<file path="src/rtl/ps2_keycode_rx_pkg.sv">
// Shared PS/2 definitions: scan-code constants used by the game logic and
// the receive FSM state encoding.
package ps2_pkg;

  localparam logic [7:0] PS2_BREAK    = 8'hF0;
  localparam logic [7:0] PS2_EXTENDED = 8'hE0;

  localparam logic [7:0] KEY_ENTER = 8'h5A;
  localparam logic [7:0] KEY_ESC   = 8'h76;
  localparam logic [7:0] KEY_SPACE = 8'h29;
  localparam logic [7:0] KEY_A     = 8'h1C;

  typedef enum logic [1:0] {
    IDLE   = 2'd0,
    DATA   = 2'd1,
    PARITY = 2'd2,
    STOP   = 2'd3
  } rx_state_t;

endpackage

</file>
<file path="src/rtl/ps2_keycode_rx_if.sv">
// Keycode bus from the PS/2 receiver to the game-logic controllers.
interface ps2_keycode_rx_if;
  logic [15:0] keycode;
  logic        keycode_valid;
  logic        frame_err;

  modport master (output keycode, output keycode_valid, output frame_err);
  modport slave  (input  keycode, input  keycode_valid, input  frame_err);
endinterface

</file>
<file path="src/rtl/ps2_keycode_rx_sync_filter.sv">
// Brings the asynchronous PS/2 lines into the clk domain, debounces the
// PS/2 clock and emits a one-cycle strobe on each filtered falling edge.
module ps2_sync_filter #(
  parameter int FILTER_LEN = 8
) (
  input  logic clk,
  input  logic rst,
  input  logic ps2_clk,
  input  logic ps2_data,
  output logic data_s,
  output logic fall_stb
);

  localparam int CW = (FILTER_LEN < 2) ? 1 : $clog2(FILTER_LEN);

  logic           clk_p0, clk_p1;
  logic           dat_p0, dat_p1;
  logic           filt;
  logic [CW-1:0]  cnt;

  // Two-flop synchronisers; idle bus level is high
  always_ff @(posedge clk) begin
    if (rst) begin
      clk_p0 <= 1'b1;
      clk_p1 <= 1'b1;
      dat_p0 <= 1'b1;
      dat_p1 <= 1'b1;
    end else begin
      clk_p0 <= ps2_clk;
      clk_p1 <= clk_p0;
      dat_p0 <= ps2_data;
      dat_p1 <= dat_p0;
    end
  end

  // Glitch filter: level flips after FILTER_LEN consecutive differing samples
  always_ff @(posedge clk) begin
    if (rst) begin
      filt     <= 1'b1;
      cnt      <= '0;
      fall_stb <= 1'b0;
    end else begin
      fall_stb <= 1'b0;
      if (clk_p1 == filt) begin
        cnt <= '0;
      end else if (cnt == CW'(FILTER_LEN - 1)) begin
        filt     <= clk_p1;
        cnt      <= '0;
        fall_stb <= filt;
      end else begin
        cnt <= cnt + 1'b1;
      end
    end
  end

  assign data_s = dat_p1;

endmodule

</file>
<file path="src/rtl/ps2_keycode_rx.sv">
// PS/2 keyboard receiver: deserialises device-to-host frames and presents
// the last two bytes as {previous, latest}. Odd-parity checking is enabled
// by defining PS2_PARITY_CHECK_EN; otherwise the parity bit is skipped.
module ps2_keycode_rx #(
  parameter int FILTER_LEN     = 8,
  parameter int TIMEOUT_CYCLES = 65000
) (
  input  logic             clk,
  input  logic             rst,
  input  logic             ps2_clk,
  input  logic             ps2_data,
  ps2_keycode_rx_if.master kc
);
  import ps2_pkg::*;

  localparam int TO_W = $clog2(TIMEOUT_CYCLES);

  function automatic logic parity_ok(input logic [7:0] b, input logic p);
    return ^{b, p};
  endfunction

  logic data_s, fall_stb;

  ps2_sync_filter #(.FILTER_LEN(FILTER_LEN)) u_sync_filter (
    .clk     (clk),
    .rst     (rst),
    .ps2_clk (ps2_clk),
    .ps2_data(ps2_data),
    .data_s  (data_s),
    .fall_stb(fall_stb)
  );

  rx_state_t       state, state_nx;
  logic [2:0]      bit_cnt, bit_cnt_nx;
  logic [7:0]      shift_reg, shift_nx;
  logic            par_bit, par_nx;
  logic [TO_W-1:0] to_cnt, to_nx;
  logic [15:0]     keycode_nx;
  logic            vld_nx, err_nx;
  logic            frame_ok;

  // State, datapath and registered output update
  always_ff @(posedge clk) begin
    if (rst) begin
      state            <= IDLE;
      bit_cnt          <= '0;
      shift_reg        <= '0;
      par_bit          <= 1'b0;
      to_cnt           <= '0;
      kc.keycode       <= '0;
      kc.keycode_valid <= 1'b0;
      kc.frame_err     <= 1'b0;
    end else begin
      state            <= state_nx;
      bit_cnt          <= bit_cnt_nx;
      shift_reg        <= shift_nx;
      par_bit          <= par_nx;
      to_cnt           <= to_nx;
      kc.keycode       <= keycode_nx;
      kc.keycode_valid <= vld_nx;
      kc.frame_err     <= err_nx;
    end
  end

  // Frame FSM, timeout watchdog and keycode update
  always_comb begin
    state_nx   = state;
    bit_cnt_nx = bit_cnt;
    shift_nx   = shift_reg;
    par_nx     = par_bit;
    keycode_nx = kc.keycode;
    vld_nx     = 1'b0;
    err_nx     = 1'b0;
    frame_ok   = 1'b0;

    if (state == IDLE || fall_stb) to_nx = '0;
    else                           to_nx = to_cnt + 1'b1;

    case (state)
      IDLE: begin
        if (fall_stb && !data_s) begin
          state_nx   = DATA;
          bit_cnt_nx = '0;
        end
      end
      DATA: begin
        if (fall_stb) begin
          shift_nx   = {data_s, shift_reg[7:1]};
          bit_cnt_nx = bit_cnt + 1'b1;
          if (bit_cnt == 3'd7) state_nx = PARITY;
        end
      end
      PARITY: begin
        if (fall_stb) begin
          par_nx   = data_s;
          state_nx = STOP;
        end
      end
      STOP: begin
        if (fall_stb) begin
`ifdef PS2_PARITY_CHECK_EN
          frame_ok = data_s && parity_ok(shift_reg, par_bit);
`else
          frame_ok = data_s;
`endif
          if (frame_ok) begin
            keycode_nx = {kc.keycode[7:0], shift_reg};
            vld_nx     = 1'b1;
          end else begin
            err_nx = 1'b1;
          end
          state_nx = IDLE;
        end
      end
      default: state_nx = IDLE;
    endcase

    // A sample event in the same cycle wins over an expiring watchdog
    if (state != IDLE && !fall_stb && to_cnt == TO_W'(TIMEOUT_CYCLES - 1)) begin
      state_nx   = IDLE;
      bit_cnt_nx = '0;
      err_nx     = 1'b1;
      to_nx      = '0;
    end
  end

endmodule

</file>
<file path="src/flat_wrapper.sv">
// flat-port wrapper written by rule: the top's interface ports become plain ports
module ps2_keycode_rx_flat import ps2_pkg::*;
#(
  parameter int FILTER_LEN     = 8,
  parameter int TIMEOUT_CYCLES = 65000
)
  (clk, rst, ps2_clk, ps2_data, kc_keycode, kc_keycode_valid, kc_frame_err);
  ps2_keycode_rx_if kc_i ();
  input  logic clk;
  input  logic rst;
  input  logic ps2_clk;
  input  logic ps2_data;
  output wire logic [$bits(kc_i.keycode)-1:0] kc_keycode;
  output wire logic [$bits(kc_i.keycode_valid)-1:0] kc_keycode_valid;
  output wire logic [$bits(kc_i.frame_err)-1:0] kc_frame_err;
  assign kc_keycode = kc_i.keycode;
  assign kc_keycode_valid = kc_i.keycode_valid;
  assign kc_frame_err = kc_i.frame_err;
  ps2_keycode_rx #(.FILTER_LEN(FILTER_LEN), .TIMEOUT_CYCLES(TIMEOUT_CYCLES)) u_core (.clk(clk), .rst(rst), .ps2_clk(ps2_clk), .ps2_data(ps2_data), .kc(kc_i));
endmodule
</file>
<file path="config.mk">
export PLATFORM = ihp-sg13g2
export DESIGN_NAME = ps2_keycode_rx_flat
export DESIGN_NICKNAME = d
export VERILOG_FILES = /design/src/rtl/ps2_keycode_rx_pkg.sv /design/src/rtl/ps2_keycode_rx_if.sv /design/src/rtl/ps2_keycode_rx_sync_filter.sv /design/src/rtl/ps2_keycode_rx.sv /design/src/flat_wrapper.sv
export SDC_FILE = /design/constraint.sdc
export NUM_CORES = 1
export LEC_CHECK = 0
export BUFFER_PORTS_ARGS = -buffer_cell sg13g2_buf_2
export CAP_MARGIN = 20
export CORE_MARGIN = 22
export CORE_UTILIZATION = 60
export CTS_CLUSTER_DIAMETER = 50
export CTS_CLUSTER_SIZE = 7
export DETAILED_ROUTE_END_ITERATION = 7
export PLACE_DENSITY = 0.81
export SLEW_MARGIN = 20
export SYNTH_ARGS = -nofsm -noshare
export SYNTH_HDL_FRONTEND = slang
export SYNTH_SLANG_ARGS = --single-unit
</file>
<file path="constraint.sdc">
create_clock -name clk -period 1.55 [get_ports clk]
set_input_delay 0.155 -clock clk [delete_from_list [all_inputs] [get_ports clk]]
set_output_delay 0.155 -clock clk [all_outputs]
set_load 0.02 [all_outputs]
</file>
==> flow_metrics.py, run 1 <==
metrics = {
    "clocking": {
        "cts_resized": 0,
        "post-cts-setup-buffers": 0,
        "ctsHoldBuffers": 0,
        "cts_sinks": 56,
        "cts_root_buf": "buf_4",
        "clk_pin_slew_ps": 50,
        "ctsLongestPathBuffers": 2,
        "htree_levels": 3,
        "clk_latency_ps": 230,
        "numCtsBuffers": 9,
        "cts_tree": "done",
    },
    "sta": {
        "worst_pin_slew_ps": 350,
        "hold_viol_final": 0,
        "min_period_ps": 1360,
        "slew_headroom": 0.860,
        "rsz0062_at_grt": "false",
        "drv_slew": 0,
        "fin_crit_sh": 0.880,
        "tns_ps": 0,
        "fmax_ghz": 0.733,
        "drv_fanout": 0,
        "fin_skew_ps": 4.92,
        "setup_violations": 0,
    },
    "grt": {
        "grtUsageTotal": 0.0561,
        "grt_first_pass_wirelength_um": 11300,
        "grt_pass1_vias": 2020,
        "antenna_found_initial": 0,
        "grt_start_max_net_pins": 9,
        "overflow": 0,
    },
    "die": {
        "die_w_um": 132,
        "die_y_um": 132,
        "io_pins": 22,
        "core_um2": 7640,
        "rows": 23,
        "initial_core_util": 0.613,
        "dieArea_um2": 17500,
        "num_tap_cells": 0,
    },
    "yosys": {
        "syn_inst": 269,
        "yosysWarnings": 1,
        "synth_top_flop_cell": "dfrbpq_1",
        "ys_seq_area_frac": 0.586,
        "synth-seq-cells": 56,
        "mappedNetlistArea_um2": 4680,
        "synth_area_per_cell_um2": 17.4,
        "ys_types": 29,
    },
    "worst_setup_path": {
        "crit_path_end_kind": "flop",
        "crit_path_start_kind": "flop",
        "cp.required_ps": 1660,
        "worstPathArrival_ps": 1480,
        "critPathMaxFanout": 7,
        "crit_start": "u_core.to_cnt[7]",
        "critPathKind": "flop to flop",
        "timing.rr.start": "u_core.to_cnt[7]",
    },
    "detailed_routing": {
        "first_pass_iters": 4,
        "dr_wl_metal3_um": 2990,
        "drc_errors": 0,
        "vias": 1976,
        "metal2_length_um": 3530,
        "final_antenna_net_count": 0,
        "wl_metal4_um": 189,
        "post_drt_wl_per_cell_um": 18.9,
        "routed_wl_um": 6710,
        "vias_per_cell": 5.58,
        "drt_iter0_markers": 68,
    },
    "placement": {
        "port_buffers": 21,
        "dp.cells": 345,
        "routabilityCongestion": 0.501,
        "dp_hpwl_um": 5150,
    },
    "layout": {
        "nets": 360,
        "areaGrowthSynthToFinish_pct": 14.8,
        "final_cell_count_no_fill": 354,
        "fin_util": 0.704,
        "drive_gt1_frac": 0.0904,
        "n_antenna_cell": 0,
    },
    "status": {
        "status": "completed",
    },
    "pwr": {
        "p_leak_uw": 0.162,
        "totalPowerFinal_uw": 2470,
        "p_per_area_nw_per_um2": 460,
        "irDropWorstVdd_mv": 7.49,
    },
    "min_path": {
        "hold_class": "input port to flop",
        "min_from": "ps2_clk",
    },
    "flow_run": {
        "cap_violations": 0,
    },
}
-- cell usage after synthesis (2+ instances only) --
library cell  instances  share of area
or2_1                 6          0.012
or3_1                 4          0.011
a21oi_1              33          0.064
nor2_1               21          0.033
nor4_1                4         0.0093
nand2_1              57          0.088
and2_1                3         0.0058
inv_1                 6         0.0070
a21o_1                3         0.0081
xnor2_1               8          0.025
nor2b_1               2         0.0039
nand2b_1              3         0.0058
nand3b_1              2         0.0054
xor2_1                6          0.019
nor3_1                8          0.015
buf_1                10          0.015
o21ai_1               6          0.012
buf_2                 4         0.0077
dfrbpq_1             56           0.59
nand3_1               8          0.015
or4_1                 2         0.0062
a221oi_1              2         0.0062
nand4_1               9          0.021
-- power by group --
group	switching, uW	internal (uW)	total (uW)
Sequential	2.11	1940	1940
Clock	281	214	496
Combinational	28.1	7.00	35.2
-- worst paths after layout --
kind | depth (start not counted) | to | slack, ps
hold / removal | 2 | u_core.u_sync_filter.clk_p0 | 80
hold reg to reg | 1 | u_core.u_sync_filter.data_s | 290
setup reg to reg | 6 | u_core.to_cnt[9] | 190
setup / recovery | 6 | u_core.to_cnt[9] | 190
-- critical path, cell delays in order, from the launching register on --
cell      delay, ps
dfrbpq_1        220
and4_1          190
nand4_1         230
o21ai_1         200
buf_1           180
buf_1           170
nor2_1           60
-- area by class of cell --
cell class                      instances  area (um^2)
Multi-Input combinational cell        190         1750
Fill cell                             360         2260
Tie cell                               56          406
Inverter                                6         32.7
Clock buffer                            9          131
Sequential cell                        56         2740
Timing Repair Buffer                   37          308
-- per-stage QoR --
stage | cell area (um^2) | worst slack, ps | hold slack (ps)
after floorplan | 5080 | 499 | 260
after global placement | 5240 | 297 | 268
after detailed placement | 5240 | 203 | 275
after CTS | 5370 | 188 | 74.8
after global routing | 5370 | 97.7 | 57.8
final | 5370 | 187 | 82.9
-- layer usage --
layer | global-route usage | part of all wire
Metal5 | 0 | 0
Metal2 | 0.144 | 0.53
Metal3 | 0.0874 | 0.45
Metal4 | 0 | 0.028
-- cells by family (layout without fill, tap and decap cells) --
| logic type | Yosys count | count (layout) | share of synthesized area |
|---|---|---|---|
| AOI/OAI and AO/OA | 44 | 44 | 0.0899 |
| buffers and inverters | 22 | 52 | 0.0384 |
| and+or+nand+nor | 132 | 132 | 0.241 |
| other | 1 | 56 | 0.00155 |
| DFF | 56 | 56 | 0.586 |
| xor gates and xnor gates | 14 | 14 | 0.0434 |
-- placed cells by master, fill, tap and decap left out --
cell	synthesis	final
a221oi_1	2	2
buf_4	1	9
inv_1	6	6
nand3_1	8	8
buf_1	10	15
tiehi	1	56
nor4_1	4	4
and4_1	1	1
nor3_1	8	8
or3_1	4	4
nor2b_1	2	2
dfrbpq_1	56	56
o21ai_1	6	6
nor2_1	21	21
and3_1	1	1
or2_1	6	6
nand2b_1	3	3
and2_1	3	3
nand2_1	57	57
a21oi_1	33	33
nor3_2	1	1
a21o_1	3	3
xnor2_1	8	8
or4_1	2	2
xor2_1	6	6
nand4_1	9	9
nand3b_1	2	2
buf_2	4	22
Note: power is estimated with default switching activity, not from simulation.
==> inputs of run 2 (changes only) <==
CELL_PAD_IN_SITES_DETAIL_PLACEMENT = 1   (was default)
CELL_PAD_IN_SITES_GLOBAL_PLACEMENT = 1   (was default)
CORE_UTILIZATION = 51   (was 60)
PLACE_DENSITY = 0.84   (was 0.81)
==> run 2 against run 1 <==
Compared with the run above:
- worst setup slack better by 100 ps
- non-clock buffer count is 1 higher
- clock skew hardly changed
- first-iteration DRC count is 41% higher
- routed wire length is 7.6% higher
- sequential power hardly changed
- clock power is 2% higher
- global-route usage is 0.22 points lower
- die area is 12% higher
- core utilization is 11 points lower
- flip-flop and latch count stayed put
- highest routed layer unchanged
==> flow_metrics.py, run 2 (synthesis gave the netlist of run 1 again) <==
metrics = {
    "status": {
        "status": "completed",
    },
    "placement": {
        "dpl_cell_area_um2": 5250,
        "port_buffers": 21,
        "routabilityCongestion": 0.507,
        "dp.cells": 346,
        "dp_hpwl_um": 5720,
    },
    "clocking": {
        "post-cts-setup-buffers": 0,
        "clk_pin_slew_ps": 50,
        "ctsHoldBuffers": 0,
        "ctsLongestPathBuffers": 2,
        "cts_root_buf": "buf_4",
        "numCtsBuffers": 9,
        "cts_resized": 0,
        "cts_sinks": 56,
        "clk_latency_ps": 230,
        "cts_tree": "done",
        "htree_levels": 3,
    },
    "min_path": {
        "hold-path-endpoint": "u_core.u_sync_filter.fall_stb",
        "min_from": "rst",
        "hold_class": "input port to flop",
        "holdPathStages": 2,
    },
    "worst_setup_path": {
        "r2r_cells": 5,
        "crit_path_start_kind": "flop",
        "path_cells": "and3_1 > nand2b_1 > o21ai_1 > buf_1 > nor2_1",
        "crit_path_end_kind": "flop",
        "critPathMaxFanout": 8,
        "cp_slowest_stage_delay_ps": 230,
        "timing.rr.start": "u_core.to_cnt[0]",
        "rr_endpoint": "u_core.to_cnt[2]",
        "critPathKind": "flop to flop",
        "crit_slowest_cell": "dfrbpq_1",
        "critPathTopFamily": "simple AND/OR/NAND/NOR gates",
        "crit_buf_inv": 1,
        "r2r_slack_ps": 290,
        "cp.required_ps": 1660,
        "worstPathArrival_ps": 1370,
    },
    "sta": {
        "tns_ps": 0,
        "slew_headroom": 0.859,
        "setup_violations": 0,
        "worst_pin_slew_ps": 355,
        "fmax_ghz": 0.793,
        "hold_viol_final": 0,
        "drv_slew": 0,
        "rsz0062_at_grt": "false",
        "fin_crit_sh": 0.814,
        "fin_skew_ps": 5.03,
        "drv_fanout": 0,
        "min_period_ps": 1260,
    },
    "pwr": {
        "p_leak_uw": 0.207,
        "irDropWorstVdd_mv": 4.46,
        "p_per_area_nw_per_um2": 461,
    },
    "layout": {
        "final_area_um2": 5380,
        "drive_gt1_frac": 0.0873,
        "multi_input_area_um2": 1750,
        "final_common_cell": "nand2_1",
        "final_cell_count_no_fill": 355,
        "n_antenna_cell": 0,
        "nets": 361,
        "mostFrequentLayoutCells": "57 x nand2_1, 56 x dfrbpq_1, 56 x tiehi",
        "fillCellCount": 618,
        "regArea_um2": 2740,
        "areaGrowthSynthToFinish_pct": 14.9,
    },
    "grt": {
        "gr-usage-metal3": 0.0767,
        "grt_first_pass_wirelength_um": 12000,
        "gr-usage-metal4": 0,
        "grt_pass1_vias": 2005,
        "antenna_found_initial": 0,
        "busiest_layer": "Metal2",
        "grt_use_metal2": 0.148,
        "overflow": 0,
        "grt_start_max_net_pins": 9,
        "grtUsageTotal": 0.0539,
    },
    "detailed_routing": {
        "first_pass_iters": 4,
        "drc_errors": 0,
        "metal2_length_um": 4260,
        "vias": 1906,
        "routed_wl_um": 7220,
        "dr_wl_metal3_um": 2850,
        "vias_per_cell": 5.37,
        "final_antenna_net_count": 0,
        "post_drt_wl_per_cell_um": 20.3,
        "wl_metal4_um": 114,
        "drt_iter0_markers": 96,
    },
    "die": {
        "num_tap_cells": 0,
        "io_pins": 22,
        "rows": 25,
        "die_w_um": 140,
        "core_um2": 9030,
        "die_y_um": 140,
        "dieArea_um2": 19600,
        "initial_core_util": 0.519,
    },
    "flow_run": {
        "cap_violations": 0,
    },
}
## run 2: area by class of cell
type | count | share of cell area
repair buffers | 38 | 0.0583
multi-input cells | 190 | 0.326
tie cells | 56 | 0.0755
inverters | 6 | 0.00607
flip-flops and latches | 56 | 0.510
clock buffers | 9 | 0.0243
## run 2: per-stage QoR
step	utilization	setup WS, ps	hold slack (ps)	total power [uW]
4_1_cts	0.596	282	80.8	2490
6_report	0.596	288	90.1	2480
5_1_grt	0.596	192	67.9	2540
3_3_place_gp	0.582	362	269	2000
2_1_floorplan	-	499	260	1990
3_5_place_dp	0.582	297	273	2000
## run 2: worst max path at each step
stage                                 from                end  slack [ps]  depth (start not counted)
final                     u_core.to_cnt[0]   u_core.to_cnt[2]         290                          5
after global placement    u_core.to_cnt[7]   u_core.to_cnt[6]         360                          5
after detailed placement  u_core.to_cnt[0]   u_core.to_cnt[2]         300                          5
after global routing      u_core.to_cnt[0]   u_core.to_cnt[1]         190                          5
after CTS                 u_core.to_cnt[0]   u_core.to_cnt[2]         280                          5
after floorplan           u_core.to_cnt[7]  u_core.to_cnt[14]         500                          6
## run 2: power by group
| group | switching (uW) | internal, uW | total, uW |
|---|---|---|---|
| clock network | 290 | 214 | 504 |
| logic | 28.4 | 6.99 | 35.4 |
| registers | 2.29 | 1940 | 1940 |
## run 2: layer usage
metal,part of all wire,vias to the layer above
Metal4,0.016,0
Metal2,0.59,814
Metal3,0.39,20
Metal5,0,-
Metal1,-,1072
